## src/rtl/keypad_pkg.sv

```systemverilog
// keypad_pkg
// Shared definitions for the 4x4 membrane keypad: key codes (same encoding
// as the scanner's DecodeOut), one-hot column/row constants, the emulator
// FSM state type, a debug struct and the key -> (column,row) map.
// Column/row one-hots use bit3 = C1/R1 ... bit0 = C4/R4, active-high here;
// the active-low pin polarity is applied where the pins are driven.
package keypad_pkg;

  localparam logic [3:0] KEY_0 = 4'h0;
  localparam logic [3:0] KEY_1 = 4'h1;
  localparam logic [3:0] KEY_2 = 4'h2;
  localparam logic [3:0] KEY_3 = 4'h3;
  localparam logic [3:0] KEY_4 = 4'h4;
  localparam logic [3:0] KEY_5 = 4'h5;
  localparam logic [3:0] KEY_6 = 4'h6;
  localparam logic [3:0] KEY_7 = 4'h7;
  localparam logic [3:0] KEY_8 = 4'h8;
  localparam logic [3:0] KEY_9 = 4'h9;
  localparam logic [3:0] KEY_A = 4'hA;
  localparam logic [3:0] KEY_B = 4'hB;
  localparam logic [3:0] KEY_C = 4'hC;
  localparam logic [3:0] KEY_D = 4'hD;
  localparam logic [3:0] KEY_E = 4'hE;
  localparam logic [3:0] KEY_F = 4'hF;

  localparam logic [3:0] COL_C1 = 4'b1000;
  localparam logic [3:0] COL_C2 = 4'b0100;
  localparam logic [3:0] COL_C3 = 4'b0010;
  localparam logic [3:0] COL_C4 = 4'b0001;
  localparam logic [3:0] ROW_R1 = 4'b1000;
  localparam logic [3:0] ROW_R2 = 4'b0100;
  localparam logic [3:0] ROW_R3 = 4'b0010;
  localparam logic [3:0] ROW_R4 = 4'b0001;

  localparam logic [15:0] LFSR_SEED = 16'hACE1;

  typedef enum logic [2:0] {
    ST_IDLE       = 3'd0,
    ST_BOUNCE_IN  = 3'd1,
    ST_HOLD       = 3'd2,
    ST_BOUNCE_OUT = 3'd3,
    ST_GAP        = 3'd4
  } state_e;

  typedef struct packed {
    logic [3:0] col;
    logic [3:0] row;
  } rc_t;

  // Observation bundle: FSM state, latched key and bounce LFSR.
  typedef struct packed {
    state_e      state;
    logic [3:0]  key;
    logic [15:0] lfsr;
  } dbg_t;

  function automatic rc_t key_to_rc(input logic [3:0] key);
    rc_t rc;
    rc = '{col: COL_C1, row: ROW_R1};
    case (key)
      KEY_1: rc = '{col: COL_C1, row: ROW_R1};
      KEY_4: rc = '{col: COL_C1, row: ROW_R2};
      KEY_7: rc = '{col: COL_C1, row: ROW_R3};
      KEY_0: rc = '{col: COL_C1, row: ROW_R4};
      KEY_2: rc = '{col: COL_C2, row: ROW_R1};
      KEY_5: rc = '{col: COL_C2, row: ROW_R2};
      KEY_8: rc = '{col: COL_C2, row: ROW_R3};
      KEY_F: rc = '{col: COL_C2, row: ROW_R4};
      KEY_3: rc = '{col: COL_C3, row: ROW_R1};
      KEY_6: rc = '{col: COL_C3, row: ROW_R2};
      KEY_9: rc = '{col: COL_C3, row: ROW_R3};
      KEY_E: rc = '{col: COL_C3, row: ROW_R4};
      KEY_A: rc = '{col: COL_C4, row: ROW_R1};
      KEY_B: rc = '{col: COL_C4, row: ROW_R2};
      KEY_C: rc = '{col: COL_C4, row: ROW_R3};
      KEY_D: rc = '{col: COL_C4, row: ROW_R4};
      default: rc = '{col: COL_C1, row: ROW_R1};
    endcase
    return rc;
  endfunction

endpackage

```

## src/rtl/keypad_emulator_if.sv

```systemverilog
// keypad_emulator_if
// Key-press command channel into the keypad emulator.
//   cmd_valid : producer has a command on cmd_key/cmd_hold
//   cmd_ready : emulator can take a command (idle)
//   cmd_key   : key code to press
//   cmd_hold  : stable-closed duration in clk cycles (0 behaves as 1)
// Handshake: a command transfers on the rising edge where cmd_valid and
// cmd_ready are both high; until then the producer holds cmd_valid high and
// cmd_key/cmd_hold unchanged, and cmd_ready never depends on cmd_valid.
interface keypad_emulator_if #(
  parameter int HOLD_W = 24
);
  logic              cmd_valid;
  logic              cmd_ready;
  logic [3:0]        cmd_key;
  logic [HOLD_W-1:0] cmd_hold;

  modport master (output cmd_valid, output cmd_key, output cmd_hold, input cmd_ready);
  modport slave  (input cmd_valid, input cmd_key, input cmd_hold, output cmd_ready);
endinterface

```

## src/rtl/keypad_emulator_lfsr16.sv

```systemverilog
// lfsr16
// 16-bit Fibonacci LFSR (taps 16,14,13,11) used to randomise contact bounce.
//   clk, rst : clock, synchronous active-high reset (loads 16'hACE1)
//   en       : advance one step this cycle
//   state    : current register value
module lfsr16
  import keypad_pkg::*;
(
  input  logic        clk,
  input  logic        rst,
  input  logic        en,
  output logic [15:0] state
);
  logic [15:0] r_state;
  logic        w_fb;

  // Right-shifting form: tap n sits at bit (16-n), new bit enters at bit 15.
  assign w_fb = r_state[0] ^ r_state[2] ^ r_state[3] ^ r_state[5];

  always_ff @(posedge clk) begin
    if (rst) begin
      r_state <= LFSR_SEED;
    end else if (en) begin
      r_state <= {w_fb, r_state[15:1]};
    end
  end

  assign state = r_state;
endmodule

```

## src/rtl/keypad_emulator.sv

```systemverilog
// keypad_emulator
// Behaves like one key of a 4x4 switch matrix being pressed on command:
// bounce on make, stable hold, bounce on break, then a released gap.
//   clk, rst       : clock, synchronous active-high reset
//   cmd (slave)    : key-press command channel
//   Col  (in)      : scanner column drive, active-low, bit3 = C1
//   Row  (out)     : row return, active-low, bit3 = R1, 4'b1111 when open
//   busy           : not idle
//   key_down       : contact currently closed (bounce closures included)
//   done           : one-cycle pulse on the last gap cycle
//   o_dbg          : FSM state, latched key, LFSR value
module keypad_emulator
  import keypad_pkg::*;
#(
  parameter int BOUNCE_CYCLES = 5000,
  parameter int BOUNCE_STEP   = 64,
  parameter int GAP_CYCLES    = 1000,
  parameter int HOLD_W        = 24
) (
  input  logic             clk,
  input  logic             rst,
  keypad_emulator_if.slave cmd,
  input  logic [3:0]       Col,
  output logic [3:0]       Row,
  output logic             busy,
  output logic             key_down,
  output logic             done,
  output dbg_t             o_dbg
);
  localparam int BG_MAX = (BOUNCE_CYCLES > GAP_CYCLES) ? BOUNCE_CYCLES : GAP_CYCLES;
  localparam int BG_W   = $clog2(BG_MAX + 1);
  localparam int CNT_W  = (HOLD_W > BG_W) ? HOLD_W : BG_W;
  localparam int STEP_W = (BOUNCE_STEP > 1) ? $clog2(BOUNCE_STEP) : 1;

  // Counter holds "cycles left minus one" so each dwell is exact.
  localparam logic [CNT_W-1:0]  BOUNCE_LOAD = CNT_W'(BOUNCE_CYCLES - 1);
  localparam logic [CNT_W-1:0]  GAP_LOAD    = CNT_W'(GAP_CYCLES - 1);
  localparam logic [STEP_W-1:0] STEP_LAST   = STEP_W'(BOUNCE_STEP - 1);

  state_e            r_state, w_next_state;
  logic [CNT_W-1:0]  r_cnt, w_cnt_next, w_hold_load;
  logic [3:0]        r_key, r_col, r_row;
  logic [HOLD_W-1:0] r_hold;
  logic [STEP_W-1:0] r_step;
  logic [15:0]       w_lfsr;
  logic              w_accept, w_in_bounce, w_lfsr_en;
  rc_t               w_rc;

  assign cmd.cmd_ready = (r_state == ST_IDLE);
  assign w_accept      = cmd.cmd_valid && cmd.cmd_ready;
  assign w_rc          = key_to_rc(cmd.cmd_key);
  assign w_hold_load   = CNT_W'(r_hold - HOLD_W'(1));
  assign w_in_bounce   = (r_state == ST_BOUNCE_IN) || (r_state == ST_BOUNCE_OUT);
  assign w_lfsr_en     = w_in_bounce && (r_step == STEP_LAST);

  always_ff @(posedge clk) begin
    if (rst) begin
      r_state <= ST_IDLE;
      r_cnt   <= '0;
      r_key   <= '0;
      r_col   <= '0;
      r_row   <= '0;
      r_hold  <= '0;
    end else begin
      r_state <= w_next_state;
      r_cnt   <= w_cnt_next;
      if (w_accept) begin
        r_key  <= cmd.cmd_key;
        r_col  <= w_rc.col;
        r_row  <= w_rc.row;
        r_hold <= (cmd.cmd_hold == '0) ? HOLD_W'(1) : cmd.cmd_hold;
      end
    end
  end

  // Bounce step divider; restarts at zero on every entry into a bounce state.
  always_ff @(posedge clk) begin
    if (rst || !w_in_bounce || w_lfsr_en) begin
      r_step <= '0;
    end else begin
      r_step <= r_step + STEP_W'(1);
    end
  end

  lfsr16 u_lfsr (
    .clk   (clk),
    .rst   (rst),
    .en    (w_lfsr_en),
    .state (w_lfsr)
  );

  always_comb begin
    w_next_state = r_state;
    w_cnt_next   = r_cnt;
    busy         = 1'b1;
    key_down     = 1'b0;
    done         = 1'b0;
    case (r_state)
      ST_IDLE: begin
        busy = 1'b0;
        if (w_accept) begin
          w_next_state = ST_BOUNCE_IN;
          w_cnt_next   = BOUNCE_LOAD;
        end
      end
      ST_BOUNCE_IN: begin
        key_down = w_lfsr[0];
        if (r_cnt == '0) begin
          w_next_state = ST_HOLD;
          w_cnt_next   = w_hold_load;
        end else begin
          w_cnt_next = r_cnt - CNT_W'(1);
        end
      end
      ST_HOLD: begin
        key_down = 1'b1;
        if (r_cnt == '0) begin
          w_next_state = ST_BOUNCE_OUT;
          w_cnt_next   = BOUNCE_LOAD;
        end else begin
          w_cnt_next = r_cnt - CNT_W'(1);
        end
      end
      ST_BOUNCE_OUT: begin
        key_down = w_lfsr[0];
        if (r_cnt == '0) begin
          w_next_state = ST_GAP;
          w_cnt_next   = GAP_LOAD;
        end else begin
          w_cnt_next = r_cnt - CNT_W'(1);
        end
      end
      ST_GAP: begin
        if (r_cnt == '0) begin
          done         = 1'b1;
          w_next_state = ST_IDLE;
          w_cnt_next   = '0;
        end else begin
          w_cnt_next = r_cnt - CNT_W'(1);
        end
      end
      default: begin
        busy         = 1'b0;
        w_next_state = ST_IDLE;
        w_cnt_next   = '0;
      end
    endcase
  end

  // Wired-AND switch: any low column that includes ours pulls our row low.
  always_comb begin
    Row = 4'b1111;
    if (key_down && ((r_col & ~Col) != 4'b0000)) begin
      Row = ~r_row;
    end
  end

  assign o_dbg = '{state: r_state, key: r_key, lfsr: w_lfsr};
endmodule

```

## src/flat_wrapper.sv

```systemverilog
// flat-port wrapper written by rule: the top's interface ports become plain ports
module keypad_emulator_flat import keypad_pkg::*;
#(
  parameter int BOUNCE_CYCLES = 5000,
  parameter int BOUNCE_STEP   = 64,
  parameter int GAP_CYCLES    = 1000,
  parameter int HOLD_W        = 24
)
  (clk, rst, Col, Row, busy, key_down, done, o_dbg, cmd_cmd_valid, cmd_cmd_key, cmd_cmd_hold, cmd_cmd_ready);
  keypad_emulator_if #(.HOLD_W(HOLD_W)) cmd_i ();
  input  logic clk;
  input  logic rst;
  input  logic [3:0] Col;
  output logic [3:0] Row;
  output logic busy;
  output logic key_down;
  output logic done;
  output dbg_t o_dbg;
  input wire logic [$bits(cmd_i.cmd_valid)-1:0] cmd_cmd_valid;
  input wire logic [$bits(cmd_i.cmd_key)-1:0] cmd_cmd_key;
  input wire logic [$bits(cmd_i.cmd_hold)-1:0] cmd_cmd_hold;
  output wire logic [$bits(cmd_i.cmd_ready)-1:0] cmd_cmd_ready;
  assign cmd_i.cmd_valid = cmd_cmd_valid;
  assign cmd_i.cmd_key = cmd_cmd_key;
  assign cmd_i.cmd_hold = cmd_cmd_hold;
  assign cmd_cmd_ready = cmd_i.cmd_ready;
  keypad_emulator #(.BOUNCE_CYCLES(BOUNCE_CYCLES), .BOUNCE_STEP(BOUNCE_STEP), .GAP_CYCLES(GAP_CYCLES), .HOLD_W(HOLD_W)) u_core (.clk(clk), .rst(rst), .cmd(cmd_i), .Col(Col), .Row(Row), .busy(busy), .key_down(key_down), .done(done), .o_dbg(o_dbg));
endmodule
```

## config.mk

```make
export PLATFORM = asap7
export DESIGN_NAME = keypad_emulator_flat
export DESIGN_NICKNAME = d
export VERILOG_FILES = /design/src/rtl/keypad_pkg.sv /design/src/rtl/keypad_emulator_if.sv /design/src/rtl/keypad_emulator_lfsr16.sv /design/src/rtl/keypad_emulator.sv /design/src/flat_wrapper.sv
export SDC_FILE = /design/constraint.sdc
export NUM_CORES = 1
export LEC_CHECK = 0
export BUFFER_PORTS_ARGS = -buffer_cell BUFx2_ASAP7_75t_R
export CAP_MARGIN = 0
export CORE_MARGIN = 2.5
export CORE_UTILIZATION = 40
export CORNER = BC
export DETAILED_ROUTE_END_ITERATION = 16
export MAX_ROUTING_LAYER = M5
export PLACE_DENSITY = 0.64
export SYNTH_ARGS = -nofsm -noshare
export SYNTH_HDL_FRONTEND = slang
export SYNTH_SLANG_ARGS = --single-unit
```

## constraint.sdc

```tcl
# times in ps, capacitances in fF
create_clock -name clk -period 290 [get_ports clk]
set_clock_uncertainty 15 [all_clocks]
set_input_delay 29 -clock clk [delete_from_list [all_inputs] [get_ports clk]]
set_output_delay 29 -clock clk [all_outputs]
set_load 2 [all_outputs]
```

* After elaboration in Yosys (flattened, before gate mapping)
Memory sizes are Yosys's and may differ from the RTL's. A register that Yosys moved wholly into a read port is not among the register bits. Index checks and enable logic that the tools add are counted.
Word-level totals: register bits after elaboration 77, bits in read-only memories 128, output and inout bits 31, word-level logic and storage cells 58, memories 1
Cells by class: $add $sub $neg 3, equality and inequality tests 10, multiplexer cells 18, bitwise operators 6, reductions and logical operators 14
Memory list:
- (name not given) | words 16, width 8, rd ports 1, clocked after memory_dff 1, wr ports 0, RTL line keypad_pkg.sv:60 | case (key)
Operators by type and width (count):
- 24-bit 2-to-1 mux | 6
- 24-bit one-hot mux with 5 select lines | 1
- 24-bit logical NOT | 2
- 24-bit by 1-bit subtractor with 24-bit output (second input constant) | 2
- 3-bit 2-to-1 mux | 5
- 3-bit one-hot mux with 5 select lines | 1
- 4-bit inverter | 2
- 6-bit by 1-bit adder with 6-bit output (second input constant) | 1
- 3-bit by 2-bit == test with 1-bit output (second input constant) | 2
- 6-bit == test (second input constant) | 1
- 2-bit != test (second input constant) | 3
- 5-bit AND reduction | 1
- 4-bit AND | 1
- 4-bit 2-to-1 mux | 1
- 2-bit by 1-bit != test with 1-bit output (second input constant) | 2
- 4-bit nonzero test | 1
- 4-bit OR reduction | 1
- 3-bit by 1-bit == test with 1-bit output (second input constant) | 1
- 3-bit == test (second input constant) | 1
- 1-bit logical AND | 3
- 3-bit logical NOT | 1
- 1-bit logical OR | 3
- 1-bit 2-to-1 mux | 3
- 1-bit XOR | 3
- other kinds (3) | 3

* Logic depth before layout (Yosys ltp)
Gate-level depths: netlist of the first run.
word-level depth 5, gate-level depth with buffers 8, mapped depth without buffers 6

* By module
A second synthesis of the first run with hierarchy kept.
Unflattened totals: cells, all modules 561, area, all modules 72.929 sq um
By module, submodules not included:
- keypad_emulator | instances 1, cells an instance 480, area each 62.548 sq um, seq. area each 20.120 sq um
- lfsr16 | instances 1, cells an instance 81, area each 10.381 sq um, seq. area each 4.666 sq um

* Worst setup path before layout of the first run
OpenSTA, ideal clock, no wires.
path type flip-flop to flip-flop, from reg u_core.r_cnt[2], to reg u_core.r_cnt[8], setup time 15.1 ps, data arrival time 197.3 ps, data required time 259.9 ps, slack 62.6 ps, cell stages (with the launch flop) 6, buffers on the path 0, period minus slack after synthesis 227.4 ps, path through DFFHQNx1 AND5x2 AND5x1 AND3x1 AND4x1 OA31x2
On the way: cells in the longest elaborated chain, start to end 3
Ends and longest elaborated chain:
- start, declared | RTL line keypad_emulator.sv:41 | logic [CNT_W-1:0] r_cnt, w_cnt_next, w_hold_load;
- start signal, assigned | RTL line keypad_emulator.sv:66 | r_cnt <= w_cnt_next;
- 24-bit by 1-bit subtractor with 24-bit output / 24-bit logical NOT (equally long branches)
- 24-bit 2-to-1 mux (on tied branches)
- 24-bit one-hot mux with 5 select lines (*) | RTL line keypad_emulator.sv:98 | case (r_state)
Every way passes the cells marked *; elsewhere a longest branch is shown, timed or not. A chain may end at the register's enable or synchronous reset.

* Worst setup path after layout of the first run
from reg u_core.r_cnt[2], to out done
On the way: cells in the longest elaborated chain, start to end 3
Ends and longest elaborated chain:
- 24-bit logical NOT | RTL line keypad_emulator.sv:134 | if (r_cnt == '0) begin
- 1-bit 2-to-1 mux | RTL line keypad_emulator.sv:134
- 1-bit 2-to-1 mux | RTL line keypad_emulator.sv:98
- end, declared | RTL line flat_wrapper.sv:17 | output logic done;
Every way passes these cells.

==> results of run 1 <==
-- state kept, by name (all words and copies together) (netlist names) --
signal / count
u_core.r_state: 3
u_core.r_col: 4
u_core.r_key: 4
u_core.r_row: 4
u_core.r_hold: 24
u_core.u_lfsr.state: 16
u_core.r_cnt: 24
u_core.r_step: 6
-- path summary, 6_finish.rpt --
check / start / endpoint / slack, ps / cells past startpoint
max: u_core.r_cnt[2] / done / 7 / 4
min: cmd_cmd_hold[23] / u_core.r_hold[23] / 3 / 3
max reg2reg: u_core.r_cnt[2] / u_core.r_state[1] / 33 / 5
min reg2reg: u_core.r_row[0] / u_core.r_row[0] / 27 / 1
-- cell families (layout without fill, tap and decap cells) --
group	count (synthesis)	count (layout)	share of synthesized area
buffers and inverters	93	194	0.0731
AND/OR/NAND/NOR	227	227	0.289
AO/OA/AOI/OAI	168	168	0.246
XOR/XNOR	36	36	0.0744
flip-flops	85	85	0.318
-- layout make-up --
| type | count | area, um^2 | area share |
|---|---|---|---|
| Inverter | 51 | 2.30 | 0.0257 |
| Sequential cell | 85 | 24.8 | 0.276 |
| Tap cell | 100 | 2.92 | 0.0325 |
| Multi-Input combinational cell | 431 | 47.5 | 0.530 |
| Timing Repair Buffer | 127 | 9.54 | 0.106 |
| Clock inverter | 4 | 0.569 | 0.00634 |
| Clock buffer | 12 | 2.03 | 0.0226 |
-- power breakdown --
group | total (mW) | switching (mW) | internal (mW)
Sequential | 0.788 | 0.152 | 0.636
Combinational | 1.61 | 0.814 | 0.791
Clock | 0.374 | 0.175 | 0.199
Total | 2.77 | 1.14 | 1.63
-- cells in the mapped netlist, drive strengths merged --
cell type,number
DFFHQN,85
NAND2,57
OA211,54
INV,51
AND3,42
AO21,42
BUF,42
AND4,30
XNOR2,27
OR3,23
AND5,22
OA21,21
AND2,19
AOI21,14
AO32,10
OR2,10
XOR2,9
NOR2,8
NAND3,6
OAI21,6
OR4,5
AOI211,4
OR5,4
AO221,3
AOI22,3
OA31,3
OAI22,3
AO22,2
AOI221,2
AO211,1
NOR3,1
-- metrics by stage --
stage / total power [mW] / util / cells
4_1_cts: 2.76 / 0.479 / 810
6_report: 2.77 / 0.479 / 810
5_1_grt: 2.84 / 0.479 / 810
2_1_floorplan: 2.06 / - / 609
3_5_place_dp: 2.38 / 0.447 / 747
3_3_place_gp: 2.37 / 0.447 / 747
-- timing repair --
item / CTS / global route
hold buffers: 47 / 0
endpoints found under the setup margin: 0 / 0
endpoints found under the hold margin: 26 / 0
-- layer usage --
layer,up-vias,part of all wire
M5,0,0.029
M1,2413,-
M6,0,0
M2,3373,0.37
M7,-,0
M4,71,0.10
M3,369,0.50
-- critical path, stage by stage, from the launching register on --
cell and delay, ps:
DFFHQNx1 56, AND5x2 48, AND3x1 40, AND3x1 25
BUFx2 16
==> out/metrics.yaml, run 1 <==
clocking:
  cts_tree: "done"
  clk_path_buf_depth: 2
  cts.clk_slew.worst_paths_ps: 23
  cts.sinks: 85
  insertion_delay_ps: 50
  root_buffer: "BUFx4"
  htree_levels: 3
  cts_setup_buffers: 0
  cts_resized: 0
  cts_buffers: 9
synthesis:
  yosysTopAreaCellShare: 0.318
  yosys.area.top_type: "DFFHQNx1"
  syn_area_um2: 78.0
  synthTopCellsByArea: "DFFHQNx1 32%, OA211x2 8.1%, NAND2x1 6.4%"
  synth_seq_cells: 85
  ys_seq_area_frac: 0.318
  yosysUniqueCellTypes: 42
  yosys_warnings: 1
  syn_area_per_cell_um2: 0.128
  syn_nets: 644
  synth_cells: 609
drt:
  dr.first_iter.drc_count: 178
  wl_m4_um: 191
  ant_nets: 0
  wire_per_inst_um: 2.36
  drt-total-wl_um: 1910
  m3WireLength_um: 952
  routed_via_density: 7.69
  drc: 0
  dr.pass1.iters: 4
  wl_m2_um: 712
  num_vias: 6226
finish:
  layout_commonest_cell: "BUFx2"
  fill_cells: 921
  nets: 740
  final_cell_mix: "112 x BUFx2, 85 x DFFHQNx1, 57 x NAND2x1"
  area_delta_synth_final_pct: 14.9
  n_antenna_cell: 0
  final_area_um2: 89.7
  layout-drive-gt1-share: 0.415
setup_path:
  cp-start-kind: "flop"
  critPathRequiredTime_ps: 246
  end_kind: "primary output"
  path_max_fanout: 14
  arrival_ps: 239
  critical_path_class: "flop to primary output"
floorplanning:
  die_y_um: 19.0
  initial_core_util: 0.416
  die_area_um2: 360
  core_area_um2: 187
  rows: 50
  die_w_um: 19.0
  pin_count: 66
sta:
  drv_slew: 0
  period_minus_slack_ps: 283
  period_share: 0.975
  tightest_slew_ps: 104
  fmax_mhz: 3540
  hold_viol: 0
  relSlewSlack: 0.676
  worst_hold_slack_ps: 2.84
  setup_viol: 0
  rsz0062_at_grt: "no"
  worst_slack_ps: 7.27
  fin_setup_tns_ps: 0
grt:
  use_m3: 0.130
  use_m4: 0.0216
  grt_util_all_layers: 0.0807
  grt_pass1_vias: 5680
  grt_pass1_wl_um: 2940
  grt_max_degree: 47
  grtUsagem2: 0.130
  gr-total-overflow: 0
  top_usage_layer: "M2"
status:
  status: "finished clean"
place:
  dpl_cell_area_um2: 83.7
  dp_slack_ps: 39.0
  gp_congestion: 0.679
  portBuffers: 65
  hpwl_um: 1430
flow_run:
  max-cap-violations: 0
pwr:
  p_leak_nw: 58.8
  p_per_area_nw_per_um2: 30900
  irDropWorstVdd_uv: 7130
worst_hold_path:
  hp-class: "input pin to flop"
Note: power is estimated with default switching activity, not from simulation.
==> run 2, diff against run 1 <==
ABC_AREA = 1   (was default)
SETUP_SLACK_MARGIN = 15.0   (was default)
==> run 2 against run 1 <==
  * Global-route usage decreased by 0.41 points
  * Hold slack got worse by 0.93 ps
  * Non-clock buffer count increased by 27
  * Cell area increased by 5.1%
  * Critical endpoint unchanged
  * Via count decreased by 2.7%
  * Total power decreased by 3.4%
==> out/metrics.yaml, run 2 <==
finish:
  nets: 844
  n_antenna_cell: 0
  area_delta_synth_final_pct: 18.1
  layout-drive-gt1-share: 0.369
  final_area_um2: 94.2
  layout_commonest_cell: "BUFx2"
  fin_cells: 916
  final_cell_mix: "139 x BUFx2, 86 x INVx1, 83 x DFFHQNx1"
synthesis:
  synthTopCellsByArea: "DFFHQNx1 31%, NAND2x1 8.9%, AOI21x1 7.7%"
  yosysTopAreaCellShare: 0.311
  synth_seq_cells: 85
  syn_area_per_cell_um2: 0.118
  synthArstFlopShare: 0
  yosys.area.top_type: "DFFHQNx1"
  syn_area_um2: 79.8
  synth_cells: 679
  syn_nets: 714
  ys_seq_area_frac: 0.311
  synth_ff_type: "DFFHQNx1"
  synth_most_common_cell: "INVx1"
  yosys_warnings: 1
  yosysUniqueCellTypes: 34
  synthTopCellsByCount: "87 x INVx1, 85 x DFFHQNx1, 81 x NAND2x1"
floorplanning:
  core_area_um2: 193
  rows: 51
  die_w_um: 19.1
  die_y_um: 19.1
  initial_core_util: 0.413
  die_area_um2: 366
  pin_count: 66
clocking:
  cts_tree: "done"
  insertion_delay_ps: 50
  cts.clk_slew.worst_paths_ps: 22
  cts_buffers: 9
  htree_levels: 3
  root_buffer: "BUFx4"
  clk_path_buf_depth: 2
  cts.sinks: 85
sta:
  setup_viol: 0
  fmax_mhz: 3790
  period_minus_slack_ps: 264
  drv_slew: 0
  tightest_slew_ps: 116
  fin_setup_tns_ps: 0
  relSlewSlack: 0.638
  hold_viol: 0
  rsz0062_at_grt: "no"
  worst_slack_ps: 26.0
  period_share: 0.910
setup_path:
  path_max_fanout: 6
  cp-start-kind: "flop"
  end_kind: "primary output"
  cpLargestDelayFamily: "simple AND/OR/NAND/NOR gates"
  crit_buf_inv: 1
  cpMostUsedCell: "NAND2x2"
  regToRegSetupSlack_ps: 29
  crit_slowest_cell: "DFFHQNx2"
  timing.rr.end: "u_core.r_cnt[1]"
  critical_path_class: "flop to primary output"
  crit_path_max_incr_delay_ps: 49
  arrival_ps: 220
  critPathRequiredTime_ps: 246
  cp_cell_sequence: "NAND2x2 -> NOR2x2 -> NAND2x2 -> NOR2x2 -> NAND2x2 -> NOR2x1 -> BUFx2"
  r2r_start: "u_core.r_cnt[5]"
  reg2reg_depth: 10
worst_hold_path:
  hp-class: "input pin to flop"
  whs_path_depth: 5
  hp-start: "cmd_cmd_hold[17]"
  min_to: "u_core.r_hold[17]"
grt:
  gr-total-overflow: 0
  grt_max_degree: 44
  grt_pass1_wl_um: 2840
  grt_pass1_vias: 5759
  grt_util_all_layers: 0.0767
drt:
  highest_layer: "M5"
  wire_per_inst_um: 1.93
  dr.pass1.iters: 4
  wl_m4_um: 180
  dr.first_iter.drc_count: 165
  ant_nets: 0
  wl_m2_um: 690
  routed_via_density: 6.61
  num_vias: 6056
  drc: 0
  drt-total-wl_um: 1770
  m3WireLength_um: 862
place:
  portBuffers: 65
  dp.cells: 822
  gp_congestion: 0.599
  hpwl_um: 1350
  dpl_cell_area_um2: 85.8
  dp_slack_ps: 31.8
pwr:
  irDropWorstVdd_uv: 7450
  intPower_mw: 1.46
  p_per_area_nw_per_um2: 28400
  p_sw_frac: 0.453
  comb_power_share: 0.563
  p_switching_mw: 1.21
  p_leak_nw: 58.4
  seq_power_share: 0.301
  clkPwrFrac: 0.136
flow_run:
  max-cap-violations: 0
status:
  status: "finished clean"
run 2: cell count changes after synthesis, sizes merged, moves of 23 or more:
cell | previous run | this run
NOR2 | 8 | 54
INV | 51 | 91
OAI21 | 6 | 33
AND4 | 30 | 6
OA21 | 21 | 54
AOI21 | 14 | 53
NAND2 | 57 | 85
AND3 | 42 | 18
OA211 | 54 | 15
XNOR2 | 27 | 4
run 2: layout make-up:
type	count	area [um^2]
tap	102	2.97
fill	993	99.1
timing repair buffer	154	11.5
clock inverter	5	0.729
clock buffer	11	1.79
inverter	91	4.08
multi-input combinational	468	48.3
sequential	85	24.8
run 2: worst max path at each step:
stage | startpoint | endpoint | slack [ps] | depth (start not counted)
3_3_place_gp | u_core.r_cnt[0] | u_core.r_cnt[16] | 37 | 10
6_report | u_core.r_cnt[0] | done | 26 | 7
3_5_place_dp | u_core.r_cnt[0] | u_core.r_cnt[16] | 32 | 10
4_1_cts | u_core.r_state[2] | busy | 22 | 6
2_1_floorplan | u_core.r_cnt[0] | u_core.r_cnt[17] | 54 | 10
5_1_grt | u_core.r_cnt[0] | done | 16 | 7
run 2: kinds of logic after synthesis:
group / Yosys count / share of synthesized area
and+or+nand+nor: 221 / 0.263
xor gates and xnor gates: 15 / 0.0301
buffers and inverters: 126 / 0.0848
DFF: 85 / 0.311
AOI/OAI and AO/OA: 232 / 0.312
run 2: what timing repair did:
| item | in CTS | in global routing |
|---|---|---|
| resized for setup | 4 | 2 |
| setup endpoints to repair | 2 | 1 |
| pin swaps | 0 | 0 |
| hold buffers | 66 | 8 |
| setup buffers | 4 | 0 |
| endpoints found under the hold margin | 32 | 8 |
run 2: power by group through the flow:
stage	Clock (mW)	Sequential, mW	Combinational (mW)
floorplan	0	0.784	1.34
global placement	0	0.820	1.45
CTS	0.366	0.803	1.50
global route	0.379	0.814	1.58
finish	0.363	0.804	1.51
detailed placement	0	0.822	1.46
run 2: routing by layer:
layer | vias up | GRT usage
M7 | - | -
M6 | 0 | -
M5 | 0 | 0.0123
M4 | 41 | 0.0240
M3 | 266 | 0.120
M2 | 3242 | 0.129
M1 | 2507 | -
run 2: per-stage QoR:
stage	utilization	power [mW]	hold WS, ps
2_1_floorplan	-	2.12	16.8
3_3_place_gp	0.444	2.27	25.1
3_5_place_dp	0.444	2.28	25.9
4_1_cts	0.484	2.67	0.00692
5_1_grt	0.487	2.77	0.0523
6_report	0.487	2.67	1.91
run 2: worst reg2reg max path, delay by kind of cell, from the launching register on:
family | cells | stage delay, ps
AND/OR/NAND/NOR | 5 | 84
flip-flops | 1 | 56
buffers and inverters | 2 | 43
AO/OA/AOI/OAI | 3 | 51
==> run 3, diff against run 2 <==
SYNTH_HIERARCHICAL = 1   (was default)
SYNTH_MINIMUM_KEEP_SIZE = 0   (was default)
==> run 3 against run 2 <==
  * Combinational power up 14%
  * Sequential share of layout area up 0.52 points
  * Via count shrank 4.3%
  * Largest power group unchanged
==> out/metrics.yaml, run 3 <==
floorplanning:
  die_area_um2: 362
  pin_count: 66
  core_area_um2: 193
  die_y_um: 19.0
  initial_core_util: 0.409
  die_w_um: 19.0
  rows: 51
worst_hold_path:
  hp-class: "input pin to flop"
  min_to: "u_core/r_hold[3]"
  hp-start: "cmd_cmd_hold[3]"
  whs_path_depth: 5
setup_path:
  critical_path_class: "flop to primary output"
  arrival_ps: 220
  path_max_fanout: 5
  regToRegSetupSlack_ps: 37
  end_kind: "primary output"
  timing.rr.end: "u_core/r_cnt[21]"
  r2r_start: "u_core/r_cnt[8]"
  crit_path_max_incr_delay_ps: 53
  reg2reg_depth: 9
  cp-start-kind: "flop"
  crit_slowest_cell: "DFFHQNx2"
  cp_cell_sequence: "NAND2x1 -> NOR2x1 -> NAND3x1 -> NOR2x2 -> AND3x1 -> BUFx2"
  critPathRequiredTime_ps: 246
place:
  portBuffers: 65
  hpwl_um: 1320
  dp.cells: 809
  dp_slack_ps: 36.8
  gp_congestion: 0.592
synthesis:
  yosys.area.top_type: "DFFHQNx1"
  syn_area_um2: 78.8
  yosysTopAreaCellShare: 0.315
  yosysUniqueCellTypes: 33
  yosys_warnings: 34
  ys_seq_area_frac: 0.315
  syn_nets: 694
  synth_ff_type: "DFFHQNx1"
  synth_cells: 659
  synthTopCellsByArea: "DFFHQNx1 31%, OA21x2 9.6%, NAND2x1 8.7%"
  syn_area_per_cell_um2: 0.120
  synthArstFlopShare: 0
  synth_most_common_cell: "DFFHQNx1"
  synth_seq_cells: 85
  synthTopCellsByCount: "85 x DFFHQNx1, 79 x INVx1, 78 x NAND2x1"
status:
  status: "finished clean"
drt:
  num_vias: 5793
  dr.first_iter.drc_count: 94
  dr.pass1.iters: 3
  wire_per_inst_um: 1.85
  routed_via_density: 6.49
  drc: 0
  drt-total-wl_um: 1650
  ant_nets: 0
grt:
  grt_util_all_layers: 0.0725
  grt_pass1_wl_um: 2670
  grt_pass1_vias: 5513
  grt_max_degree: 35
  gr-total-overflow: 0
finish:
  area_delta_synth_final_pct: 17.3
  fin_util: 0.480
  multi_input_area_um2: 47.7
  seq_area_um2: 24.8
  layout_commonest_cell: "BUFx2"
  fin_cells: 893
  nets: 821
  fill_cells: 970
  n_antenna_cell: 0
  final_cell_mix: "131 x BUFx2, 83 x DFFHQNx1, 78 x INVx1, 78 x NAND2x1, 74 x OA21x2"
  layout-drive-gt1-share: 0.406
clocking:
  cts.clk_slew.worst_paths_ps: 21
  cts_buffers: 9
  clk_path_buf_depth: 2
  insertion_delay_ps: 50
  htree_levels: 3
  root_buffer: "BUFx4"
  cts.sinks: 85
  cts_tree: "done"
sta:
  fmax_mhz: 3780
  tightest_slew_ps: 104
  hold_viol: 0
  rsz0062_at_grt: "no"
  period_minus_slack_ps: 264
  period_share: 0.912
  setup_viol: 0
  relSlewSlack: 0.674
  worst_slack_ps: 25.6
  drv_slew: 0
  fin_setup_tns_ps: 0
pwr:
  p_leak_nw: 58.8
  irDropWorstVdd_uv: 7760
  p_per_area_nw_per_um2: 31100
  p_total_mw: 2.88
flow_run:
  max-cap-violations: 0
==> run 3: cell count changes after synthesis, moves of 5 or more <==
cell     change
OR2x2        -5
AND3x1       +9
AO21x1       -7
OAI21x1      -7
AOI21x1      -5
OA21x2      +20
INVx2        +5
OR4x1        -5
BUFx2       -11
INVx1        -8
==> run 3: worst max-delay path by stage <==
stage,start,end,cells past startpoint
2_1_floorplan,u_core/r_cnt[0],u_core/r_cnt[21],9
3_3_place_gp,u_core/r_cnt[8],u_core/r_cnt[21],9
3_5_place_dp,u_core/r_cnt[8],u_core/r_cnt[21],9
4_1_cts,u_core/r_cnt[8],done,6
5_1_grt,u_core/r_cnt[8],done,6
6_report,u_core/r_cnt[8],done,6
==> run 3: what timing repair did <==
item                                    in CTS  in global routing
hold buffers                                66                  0
pin swaps                                    0                  1
endpoints found under the hold margin       37                  0
gates resized for setup                      3                  1
setup buffers                                1                  1
endpoints found under the setup margin       5                  5
==> run 3: logic make-up after synthesis <==
| family | Yosys count | synth area share |
|---|---|---|
| compound gates | 227 | 0.305 |
| xor+xnor | 20 | 0.0407 |
| buf+inv | 114 | 0.0796 |
| flops | 85 | 0.315 |
| simple gates | 213 | 0.260 |
==> run 3: report_power, final <==
part / switching [mW] / total, mW / internal, mW
sequential: 0.159 / 0.819 / 0.661
clock: 0.183 / 0.342 / 0.160
combinational: 0.969 / 1.72 / 0.745
==> run 3: layout make-up <==
class | instances | area share
flip-flops and latches | 85 | 0.269
clock buffers | 11 | 0.0172
repair buffers | 142 | 0.114
inverters | 88 | 0.0434
multi-input cells | 460 | 0.516
clock inverters | 5 | 0.00789
well taps | 102 | 0.0322
==> run 3: metrics by stage <==
stage	hold WS, ps	cell area (um^2)
floorplan	16.7	78.8
global placement	27.1	85.0
detailed placement	27.5	85.0
CTS	0.197	92.3
global route	0.000722	92.4
finish	2.06	92.4
==> run 3: critical path: cells and delay by family (launching register included) <==
kind                   cells  cell delay, ps
flip-flops                 1              53
AND/OR/NAND/NOR            5             100
buffers and inverters      1              16
==> run 3: per-layer routing <==
metal | up-vias | global-route usage | wire (um)
M6 | 0 | - | 0
M5 | 0 | 0.0175 | 55
M2 | 3098 | 0.122 | 654
M7 | - | - | 0
M1 | 2429 | - | -
M3 | 216 | 0.111 | 800
M4 | 50 | 0.0200 | 143
